## src/rtl/ps2_key_decoder.sv

```systemverilog
// ps2_key_decoder: PS/2 keyboard receiver and scan-code set 2 decoder driving held levels for eight game keys.
//   CLK100MHZ, RST        system clock, synchronous active-high reset
//   PS2_CLK, PS2_DATA     raw asynchronous keyboard lines (idle high)
//   ESC, R, S, P          held levels for make codes 76, 2D, 1B, 4D
//   UP, DOWN, LEFT, RIGHT held levels for extended make codes E0 75/72/6B/74
//   SCAN_CODE             last accepted byte, CODE_VALID pulses when it updates
//   FRAME_ERR             one-cycle pulse on a rejected frame
//   Define PS2_PARITY_CHECK_EN to reject frames whose parity is not odd.
module ps2_key_decoder #(
   parameter int FILTER_LEN     = 8,
   parameter int TIMEOUT_CYCLES = 20000
) (
   input  logic       CLK100MHZ,
   input  logic       RST,
   input  logic       PS2_CLK,
   input  logic       PS2_DATA,
   output logic       ESC,
   output logic       R,
   output logic       S,
   output logic       P,
   output logic       UP,
   output logic       DOWN,
   output logic       LEFT,
   output logic       RIGHT,
   output logic [7:0] SCAN_CODE,
   output logic       CODE_VALID,
   output logic       FRAME_ERR
);
   typedef enum logic [1:0] {IDLE, DATA, PARITY, STOP} state_t;
   localparam int TW = $clog2(TIMEOUT_CYCLES + 1);
`ifdef PS2_PARITY_CHECK_EN
   localparam bit PAR_EN = 1'b1;
`else
   localparam bit PAR_EN = 1'b0;
`endif
   logic [1:0]            clk_s_q, dat_s_q;
   logic [FILTER_LEN-1:0] hist_q;
   logic                  filt_q, filt_d, fall, dat, accept;
   state_t                state_q;
   logic [2:0]            cnt_q;
   logic [7:0]            shift_q, scan_q, key_q, hit_d;
   logic                  par_q, ext_q, brk_q, valid_q, err_q;
   logic [TW-1:0]         tmo_q;
   always_ff @(posedge CLK100MHZ) begin
      if (RST) begin
         clk_s_q <= '1;
         dat_s_q <= '1;
         hist_q  <= '1;
         filt_q  <= 1'b1;
      end else begin
         clk_s_q <= {clk_s_q[0], PS2_CLK};
         dat_s_q <= {dat_s_q[0], PS2_DATA};
         hist_q  <= {hist_q[FILTER_LEN-2:0], clk_s_q[1]};
         filt_q  <= filt_d;
      end
   end
   // The filtered clock flips only when the whole history window agrees.
   assign filt_d = &hist_q ? 1'b1 : ~|hist_q ? 1'b0 : filt_q;
   assign fall   = filt_q & ~filt_d;
   assign dat    = dat_s_q[1];
   // In STOP the sampled bit is the stop bit itself.
   assign accept = dat & (~PAR_EN | ^{shift_q, par_q});
   always_comb begin
      hit_d = '0;
      case ({ext_q, shift_q})
         9'h076:  hit_d[0] = 1'b1;
         9'h02D:  hit_d[1] = 1'b1;
         9'h01B:  hit_d[2] = 1'b1;
         9'h04D:  hit_d[3] = 1'b1;
         9'h175:  hit_d[4] = 1'b1;
         9'h172:  hit_d[5] = 1'b1;
         9'h16B:  hit_d[6] = 1'b1;
         9'h174:  hit_d[7] = 1'b1;
         default: hit_d = '0;
      endcase
   end
   always_ff @(posedge CLK100MHZ) begin
      if (RST) begin
         state_q <= IDLE;
         cnt_q   <= '0;
         shift_q <= '0;
         par_q   <= 1'b0;
         ext_q   <= 1'b0;
         brk_q   <= 1'b0;
         scan_q  <= '0;
         key_q   <= '0;
         valid_q <= 1'b0;
         err_q   <= 1'b0;
         tmo_q   <= '0;
      end else begin
         valid_q <= 1'b0;
         err_q   <= 1'b0;
         if (fall) begin
            tmo_q <= '0;
            case (state_q)
               IDLE: if (!dat) begin
                  state_q <= DATA;
                  cnt_q   <= '0;
               end
               DATA: begin
                  shift_q <= {dat, shift_q[7:1]};
                  cnt_q   <= cnt_q + 3'd1;
                  state_q <= (cnt_q == 3'd7) ? PARITY : DATA;
               end
               PARITY: begin
                  par_q   <= dat;
                  state_q <= STOP;
               end
               default: begin
                  state_q <= IDLE;
                  if (accept) begin
                     scan_q  <= shift_q;
                     valid_q <= 1'b1;
                     if (shift_q == 8'hE0) ext_q <= 1'b1;
                     else if (shift_q == 8'hF0) brk_q <= 1'b1;
                     else begin
                        key_q <= brk_q ? (key_q & ~hit_d) : (key_q | hit_d);
                        ext_q <= 1'b0;
                        brk_q <= 1'b0;
                     end
                  end else begin
                     err_q <= 1'b1;
                     ext_q <= 1'b0;
                     brk_q <= 1'b0;
                  end
               end
            endcase
         end else if (state_q != IDLE) begin
            // A stalled frame is silently dropped; ext/brk and keys are kept.
            if (tmo_q == TW'(TIMEOUT_CYCLES - 1)) begin
               state_q <= IDLE;
               tmo_q   <= '0;
            end else tmo_q <= tmo_q + 1'b1;
         end
      end
   end
   assign {RIGHT, LEFT, DOWN, UP, P, S, R, ESC} = key_q;
   assign SCAN_CODE  = scan_q;
   assign CODE_VALID = valid_q;
   assign FRAME_ERR  = err_q;
endmodule

```

## config.mk

```make
export PLATFORM = ihp-sg13g2
export DESIGN_NAME = ps2_key_decoder
export DESIGN_NICKNAME = d
export VERILOG_FILES = /design/src/rtl/ps2_key_decoder.sv
export SDC_FILE = /design/constraint.sdc
export NUM_CORES = 1
export LEC_CHECK = 0
export BUFFER_PORTS_ARGS = -buffer_cell sg13g2_buf_2
export CORE_AREA = 24 24 152 155
export DETAILED_ROUTE_END_ITERATION = 7
export DIE_AREA = 0 0 176 179
export HOLD_SLACK_MARGIN = 0.08
export PLACE_DENSITY = 0.52
export SETUP_SLACK_MARGIN = 0.3
export SLEW_MARGIN = 10
export SYNTH_ARGS = -nofsm -noshare
export SYNTH_HDL_FRONTEND = slang
export SYNTH_SLANG_ARGS = --single-unit
```

## constraint.sdc

```tcl
create_clock -name CLK100MHZ -period 3.1 [get_ports CLK100MHZ]
set_input_delay 0.155 -clock CLK100MHZ [delete_from_list [all_inputs] [get_ports CLK100MHZ]]
set_output_delay 0.155 -clock CLK100MHZ [all_outputs]
set_load 0.005 [all_outputs]
```

==> flow_summary.ini, run 1 <==
[run_status]
outcome = finished, violations left
violations = fanout limit

[final_layout]
drive_gt1_share_pct = 10.0
fin_util_pct = 40.1
nets = 431
area_delta_synth_final_pct = 18.3
diodes = 0
fin_area_mm2 = 0.00657

[setup_path]
crit_path_top_delay_cell = or4_1
crit_path_max_incr_delay_ps = 240
crit_fanout = 8
crit_chain = or4_1 -> buf_1 -> nor3_2 -> buf_1 -> nand2_1 -> a21oi_1
crit_buf_inv = 2
worst_ep_required_time_ps = 3310
worstSetupStartpointType = flop
crit_path_end_kind = flop
cp_top_family = simple AND/OR/NAND/NOR gates
crit_type = reg -> reg
crit_top_cell = buf_1
arrival_ps = 1540

[flow_run]
maxCapViolCount = 0

[synth]
synthSimpleGateAreaFrac_pct = 28.5
synth_comb_area_leader = simple AND/OR/NAND/NOR gates
post-synth-top-count-cell = dfrbpq_1
yosysWarnings = 1
yosysSeqAreaShare_pct = 53.8
syn-cell-area_mm2 = 0.00556
synth_top_area_cell = dfrbpq_1
netlist.area_leader.share_pct = 53.8
synthMuxAreaShare_pct = 1.63
synth-seq-cells = 61
synth_cell_types = 31
ys.flop_type = dfrbpq_1
synth_cells = 326
syn_area_per_cell_um2 = 17.0
synth_compound_area_share_pct = 9.27
ys_top_cells_by_area = dfrbpq_1 (54%), nand2_1 (5.4%), a21oi_1 (5.1%)
synth-xor-area-share_pct = 2.09
synth_common_cells = dfrbpq_1 (61), nand2_1 (41), a21oi_1 (31)

[route]
vias = 2432
route.metal3.wl_mm = 4.18
drcViolationCount = 0
wl_metal2_mm = 5.02
firstDrtPassIters = 4
wire_per_inst_um = 21.8
drtIter0Drc = 121
wl_metal4_um = 140
via_per_inst = 5.68
detail-route-antenna-nets = 0
routed_wl_mm = 9.33

[timing]
period_minus_slack_ps = 1330
slew_viol_final = 0
hold_viol = 0
fmax_mhz = 753
fin_crit_sh_pct = 42.9
worst_slew_pin_slew_ps = 394
setup_slack_ps = 1770
setup_viol = 0
slew_headroom_pct = 84.3
fin_worst_skew_ps = 4.95
fin_setup_tns_ps = 0
drv_fanout = 1
whs_ps = 284
rsz0062_at_grt = no

[floorplanning]
die_w_um = 176
rows = 34
initial_core_util_pct = 33.9
core_mm2 = 0.0164
die_h_um = 179
dieArea_mm2 = 0.0315
n_tap_cell = 0
boundaryPins = 22

[power]
power_per_cell_area_mw_per_mm2 = 258
power.switching_mw = 0.249
comb_power_share_pct = 1.5
switching_share_pct = 14.7
intPower_mw = 1.44
power_leakage_nw = 632
ir_worst_vdd_mv = 6.40
p_seq_share_pct = 61.8
p_clk_share_pct = 36.6

[clock_tree]
clk_latency_ps = 340
cts.sinks = 61
htreeDepth = 4
cts-root-buf = buf_4
numCtsBuffers = 17
cts-resized-gates = 0
clk_pin_slew_ps = 30
cts_buffer_depth = 2
cts_tree = built

[placement]
globalplace.congestion = 0.479
port_buffers = 21
place_ws_ps = 1770
place_area_mm2 = 0.00612
hpwl_mm = 6.94

[hold_path]
hp-class = reg -> reg

[global_route]
grt_pass1_vias = 2478
grt_max_degree = 17
grt_pass1_wl_mm = 15.1
grt_antenna_before_repair = 0
grt_use_total_pct = 4.30
grt_overflow = 0
-- what timing repair did --
item,4_1_cts,5_1_grt
hold buffers,3,0
setup buffers,0,0
hold endpoints to repair,4,0
-- power by group through the flow --
stage               combinational [mW]  clock, mW  sequential, mW
finish                          0.0255      0.621            1.05
CTS                             0.0251      0.637            1.05
global placement                0.0229          0            1.06
floorplan                       0.0171          0            1.06
global route                    0.0296      0.675            1.05
detailed placement              0.0228          0            1.06
-- worst reg2reg max path, stage by stage (launching register included) --
cell and delay [ps]:
dfrbpq_1 190, or4_1 240, buf_1 160, nor3_2 230, buf_1 220, nand2_1 80
a21oi_1 80
-- metrics by stage --
step | power, mW | instances
3_5_place_dp | 1.08 | 405
5_1_grt | 1.75 | 428
4_1_cts | 1.71 | 428
6_report | 1.69 | 428
3_3_place_gp | 1.08 | 405
2_1_floorplan | 1.07 | 386
-- layout make-up --
class	count	area (um2)
fillers	1066	9840
inverters	13	70.8
repair buffers	40	356
clock inverters	3	16.3
tie cells	61	443
clock buffers	17	392
flip-flops and latches	61	2990
multi-input cells	233	2310
-- final timing paths --
path	startpoint	endpoint	slack, ps	depth (start not counted)
max reg2reg	hist_q[6]$_SDFF_PP1_	SCAN_CODE[7]$_SDFFE_PP0P_	1770	6
min	clk_s_q[0]$_SDFF_PP1_	clk_s_q[1]$_SDFF_PP1_	280	1
max	hist_q[6]$_SDFF_PP1_	SCAN_CODE[7]$_SDFFE_PP0P_	1770	6
min reg2reg	clk_s_q[0]$_SDFF_PP1_	clk_s_q[1]$_SDFF_PP1_	280	1
-- cell families after synthesis --
logic type                Yosys count
AOI/OAI and AO/OA                  53
xor gates and xnor gates            8
buffers and inverters              31
DFF                                61
muxes                               5
other                               1
and+or+nand+nor                   167
-- layout by cell type (no fill, tap or decap), types with 5 or more instances in the layout --
master and instances:
dfrbpq_1 61, tiehi 61, nand2_1 41, a21oi_1 31, buf_2 21, or2_1 16, inv_1 16, nand3_1 16
buf_8 16, buf_1 16, o21ai_1 15, nor2_1 14, nand4_1 12, nor4_1 11, nor2b_1 10, nand2b_1 9
nor3_1 9, and2_1 6, nand3b_1 6, a221oi_1 5, mux2_1 5
-- registers in the layout (all words and copies together) (netlist names), 2 cells and up --
register   count
clk_s_q        2
state_q        2
key_q          8
SCAN_CODE      8
tmo_q         15
hist_q         8
dat_s_q        2
cnt_q          3
shift_q        8
-- per-layer routing --
| metal | up-vias | share of wire [%] | global-route usage [%] |
|---|---|---|---|
| Metal5 | - | 0 | 0 |
| Metal4 | 0 | 1.5 | 0 |
| Metal3 | 36 | 45 | 6.96 |
| Metal2 | 1065 | 54 | 10.7 |
| Metal1 | 1331 | - | - |
Note: power is estimated with default switching activity, not from simulation.
==> run 2: changes to the inputs <==
==> constraint.sdc (replaced) <==
create_clock -name CLK100MHZ -period 1.25 [get_ports CLK100MHZ]
set_input_delay 0.0625 -clock CLK100MHZ [delete_from_list [all_inputs] [get_ports CLK100MHZ]]
set_output_delay 0.0625 -clock CLK100MHZ [all_outputs]
set_load 0.005 [all_outputs]
==> run 2 against run 1 <==
  * The run still ends with fanout limit unresolved
  * Global-route usage up 0.079 points
  * First-iteration DRC count up 9.1%
  * Clock power rose to 2.7 times the previous value
  * Via count up 9.2%
  * Non-clock buffer count up 45
  * Cell count up 13%
  * Combinational power rose to 3.0 times the previous value
==> flow_summary.ini, run 2 (same netlist as run 1, synthesis figures left out) <==
[floorplanning]
die_w_um = 176
n_tap_cell = 0
initial_core_util_pct = 33.9
core_mm2 = 0.0164
die_h_um = 179
dieArea_mm2 = 0.0315
boundaryPins = 22
rows = 34

[setup_path]
crit_path_max_incr_delay_ps = 230
r2r_slack_ps = 130
startpoint = hist_q[5]$_SDFF_PP1_
arrival_ps = 1320
worstSetupStartpointType = flop
critPathCapture = shift_q[6]$_SDFFE_PP0P_
cp_top_family = simple AND/OR/NAND/NOR gates
worstReg2RegEnd = shift_q[6]$_SDFFE_PP0P_
crit_fanout = 8
ff2ff_path_depth = 7
cp.depth = 7
crit_path_top_delay_cell = or4_1
crit_buf_inv = 3
crit_chain = or4_1 -> buf_1 -> buf_8 -> nor4_2 -> buf_8 -> nand2_1 -> a21oi_1
worst_ep_required_time_ps = 1450
crit_top_cell = buf_8
crit_type = reg -> reg
crit_path_end_kind = flop
r2r_start = hist_q[5]$_SDFF_PP1_

[timing]
fin_setup_tns_ps = 0
fin_crit_sh_pct = 89.3
period_minus_slack_ps = 1120
fin_worst_skew_ps = 5.98
worst_slew_pin_slew_ps = 220
setup_viol = 0
slew_viol_final = 0
fmax_mhz = 896
hold_viol = 0
slew_headroom_pct = 91.2
setup_slack_ps = 134
whs_ps = 258
rsz0062_at_grt = yes
drv_fanout = 1

[clock_tree]
clk_latency_ps = 330
cts_tree = built
numCtsBuffers = 17
clk_pin_slew_ps = 30
htreeDepth = 4
cts_buffer_depth = 2
cts.sinks = 61
cts-root-buf = buf_4

[final_layout]
diodes = 0
final_common_cell = tiehi
fin_area_mm2 = 0.00730
layout_common_cells = tiehi (61), dfrbpq_1 (48), buf_1 (46)
drive_gt1_share_pct = 22.1
nets = 476
fin_util_pct = 44.5
largest_reg_flops = 15
fin_cells = 484
fill_cells = 1028
area_delta_synth_final_pct = 31.4
top_register = tmo_q

[hold_path]
hp-class = in -> reg

[placement]
globalplace.congestion = 0.478
hpwl_mm = 7.16
place_area_mm2 = 0.00627
place_inst = 422
port_buffers = 21
place_ws_ps = 39.0

[power]
intPower_mw = 3.69
totalPowerFinal_mw = 4.35
switching_share_pct = 15.1
p_seq_share_pct = 59.8
power_per_cell_area_mw_per_mm2 = 595
comb_power_share_pct = 1.7
p_clk_share_pct = 38.5
power_leakage_nw = 599
power.switching_mw = 0.656
ir_worst_vdd_mv = 5.44

[global_route]
grt_pass1_wl_mm = 15.8
grt_pass1_vias = 2630
grt_overflow = 0
grt_antenna_before_repair = 0
grt_max_degree = 17
grt_use_total_pct = 4.38

[route]
routed_wl_mm = 9.98
detail-route-antenna-nets = 0
vias = 2656
drcViolationCount = 0
wire_per_inst_um = 20.6
drtIter0Drc = 132
via_per_inst = 5.49
firstDrtPassIters = 4

[run_status]
outcome = finished, violations left
violations = fanout limit

[flow_run]
maxCapViolCount = 0
-- run 2: cell types whose count changed in the layout (fill, tap and decap cells not counted), moves of 5 or more --
| cell | previous run | this run |
|---|---|---|
| a21oi_1 | 31 | 25 |
| a21oi_2 | 0 | 6 |
| buf_1 | 16 | 46 |
| buf_2 | 21 | 37 |
| buf_8 | 16 | 21 |
| dfrbpq_1 | 61 | 48 |
| dfrbpq_2 | 0 | 13 |
| nand2_1 | 41 | 32 |
| nand2_2 | 0 | 9 |
-- run 2: area by class of cell --
cell class / instances / area, um2 / area share [%]
sequential: 61 / 3010 / 41.2
tie: 61 / 443 / 6.06
inverter: 13 / 70.8 / 0.969
clock buffer: 28 / 472 / 6.46
multi-input combinational: 233 / 2430 / 33.3
clock inverter: 3 / 16.3 / 0.224
timing repair buffer: 85 / 860 / 11.8
-- run 2: worst register-to-register path: cells and delay by family (launching register included) --
| family | cells | stage delay [ps] |
|---|---|---|
| simple gates | 3 | 410 |
| compound gates | 1 | 80 |
| buf+inv | 3 | 310 |
| flops | 1 | 190 |
-- run 2: what timing repair did --
item | CTS | global route
hold buffers | 3 | 0
gates resized for setup | 19 | 42
setup buffers | 13 | 15
endpoints found under the setup margin | 49 | 48
endpoints found under the hold margin | 8 | 0
pin swaps | 11 | 32
-- run 2: how the worst min path moves through the flow --
stage	to	cells past startpoint	from	slack, ps
floorplan	clk_s_q[0]$_SDFF_PP1_	1	PS2_CLK	170
global placement	clk_s_q[0]$_SDFF_PP1_	2	PS2_CLK	230
detailed placement	dat_s_q[0]$_SDFF_PP1_	2	PS2_DATA	230
CTS	clk_s_q[0]$_SDFF_PP1_	3	PS2_CLK	250
global route	dat_s_q[0]$_SDFF_PP1_	3	PS2_DATA	230
finish	dat_s_q[0]$_SDFF_PP1_	3	PS2_DATA	260
-- run 2: layer usage --
metal	wire (um)	track usage [%]
Metal2	5360	10.9
Metal3	4380	7.09
Metal4	240	0
Metal5	0	0
-- run 2: power by group through the flow --
stage	logic [mW]	registers, mW	clock network [mW]
floorplan	0.0425	2.62	0
global placement	0.0589	2.62	0
detailed placement	0.0593	2.62	0
CTS	0.0655	2.60	1.70
global route	0.0870	2.60	1.80
finish	0.0758	2.60	1.67
==> run 3: changes to the inputs <==
--- a/config.mk
+++ b/config.mk
@@ -5,10 +5,11 @@
 export SDC_FILE = /design/constraint.sdc
 export NUM_CORES = 1
 export LEC_CHECK = 0
+export ABC_CLOCK_PERIOD_IN_PS = 1250
 export BUFFER_PORTS_ARGS = -buffer_cell sg13g2_buf_2
-export CORE_AREA = 24 24 152 155
+export CORE_AREA = 24 24 121 195
 export DETAILED_ROUTE_END_ITERATION = 7
-export DIE_AREA = 0 0 176 179
+export DIE_AREA = 0 0 145 219
 export HOLD_SLACK_MARGIN = 0.08
 export PLACE_DENSITY = 0.52
 export SETUP_SLACK_MARGIN = 0.3
==> run 3 against run 2 <==
  * The run still ends with fanout limit unresolved
  * Critical path depth decreased by 2
  * Die area up 0.80%
  * Worst hold slack better by 22 ps
  * Combinational power rose by 0.8%
  * Power is 25% higher
  * Fmax shrank 2.7%
  * Setup slack got worse by 31 ps
==> flow_summary.ini, run 3 (same netlist as run 1, synthesis figures left out) <==
[run_status]
outcome = finished, violations left
violations = fanout limit

[final_layout]
nets = 491
diodes = 0
layout_common_cells = buf_1 (62), tiehi (61), dfrbpq_1 (44)
top_register = tmo_q
drive_gt1_share_pct = 23.5
final_common_cell = buf_1
largest_reg_flops = 15
area_delta_synth_final_pct = 40.5

[clock_tree]
cts_buffer_depth = 2
clk_latency_ps = 300
numCtsBuffers = 17
cts-root-buf = buf_8
clk_pin_slew_ps = 30
cts.sinks = 61
cts_tree = built
htreeDepth = 4

[timing]
slew_headroom_pct = 92.5
fin_setup_tns_ps = 0
setup_viol = 0
rsz0062_at_grt = yes
hold_viol = 0
fmax_mhz = 872
fin_worst_skew_ps = 6.53
worst_slew_pin_slew_ps = 187
drv_fanout = 1
setup_slack_ps = 103
period_minus_slack_ps = 1150
slew_viol_final = 0
fin_crit_sh_pct = 91.7

[route]
wire_per_inst_um = 20.5
routed_wl_mm = 10.2
drcViolationCount = 0
drtIter0Drc = 107
via_per_inst = 5.35
vias = 2662
firstDrtPassIters = 4
detail-route-antenna-nets = 0

[power]
totalPowerFinal_mw = 5.44
power_per_cell_area_mw_per_mm2 = 697
ir_worst_vdd_mv = 6.05
power_leakage_nw = 561

[floorplanning]
die_h_um = 219
core_mm2 = 0.0161
die_w_um = 145
n_tap_cell = 0
rows = 44
dieArea_mm2 = 0.0318
initial_core_util_pct = 34.5
boundaryPins = 22

[global_route]
grt_pass1_vias = 2628
grt_pass1_wl_mm = 16.3
grt_max_degree = 17
grt_antenna_before_repair = 0
grt_overflow = 0
grt_use_total_pct = 4.65

[setup_path]
worstSetupStartpointType = flop
worst_ep_required_time_ps = 1430
crit_type = reg -> reg
crit_chain = or4_1 -> nor3_2 -> buf_1 -> nand4_1 -> mux2_1
crit_path_top_delay_cell = or4_1
cp_top_family = simple AND/OR/NAND/NOR gates
crit_buf_inv = 1
arrival_ps = 1330
crit_fanout = 5
crit_path_max_incr_delay_ps = 250
crit_path_end_kind = flop

[hold_path]
hp-class = reg -> reg

[placement]
place_ws_ps = 70.7
globalplace.congestion = 0.495
hpwl_mm = 7.52
port_buffers = 21

[flow_run]
maxCapViolCount = 0
run 3: cell count changes in the layout (fill, tap and decap cells not counted), moves of 2 or more:
cell      change
buf_1        +16
buf_8        -13
buf_2         -3
nand2_1       -8
nand2_2       +8
buf_16       +15
dfrbpq_1      -4
nor4_1        -2
nor4_2        +2
dfrbpq_2      +4
run 3: final timing paths:
path                                             from                    end  slack, ps  cells past startpoint
worst max-delay path             hist_q[3]$_SDFF_PP1_  key_q[6]$_SDFFE_PP0P_        100                      5
worst min-delay path            key_q[7]$_SDFFE_PP0P_  key_q[7]$_SDFFE_PP0P_        280                      2
worst max register to register   hist_q[3]$_SDFF_PP1_  key_q[6]$_SDFFE_PP0P_        100                      5
worst min register to register  key_q[7]$_SDFFE_PP0P_  key_q[7]$_SDFFE_PP0P_        280                      2
run 3: power breakdown:
part,switching [mW],total [mW],internal [mW]
clock network,0.754,2.76,2.01
registers,0.00137,2.60,2.60
logic,0.0509,0.0764,0.0254
total,0.806,5.44,4.64
run 3: area by class of cell:
type / instances / area [um2]
clock inverter: 3 / 16.3
clock buffer: 27 / 822
inverter: 13 / 70.8
sequential: 61 / 3020
tie: 61 / 443
timing repair buffer: 100 / 958
fill: 974 / 8320
multi-input combinational: 233 / 2480
run 3: per-stage QoR:
stage	cell area, um2	instances	hold WS, ps	utilization [%]
floorplan	6000	386	168	-
global placement	6350	432	230	39.4
detailed placement	6350	432	230	39.4
CTS	7570	483	274	47.0
global route	7810	498	283	48.4
finish	7810	498	280	48.4
run 3: tightest hold or removal path: stages (launching register included):
cell and delay (ps):
dfrbpq_1 180, a21oi_2 40, nor2b_1 30
run 3: metal layers:
metal   wire length [um]  vias up  GRT usage (%)
Metal2              6330     1149           13.3
Metal5                 0        -              0
Metal1                 -     1469              -
Metal4               241        0          0.101
Metal3              3640       44           6.09
run 3: repair_timing:
item | in CTS | in global routing
hold buffers | 3 | 0
setup endpoints to repair | 48 | 49
resized for setup | 42 | 25
pin swaps | 29 | 23
setup buffers | 18 | 15
hold endpoints to repair | 6 | 0
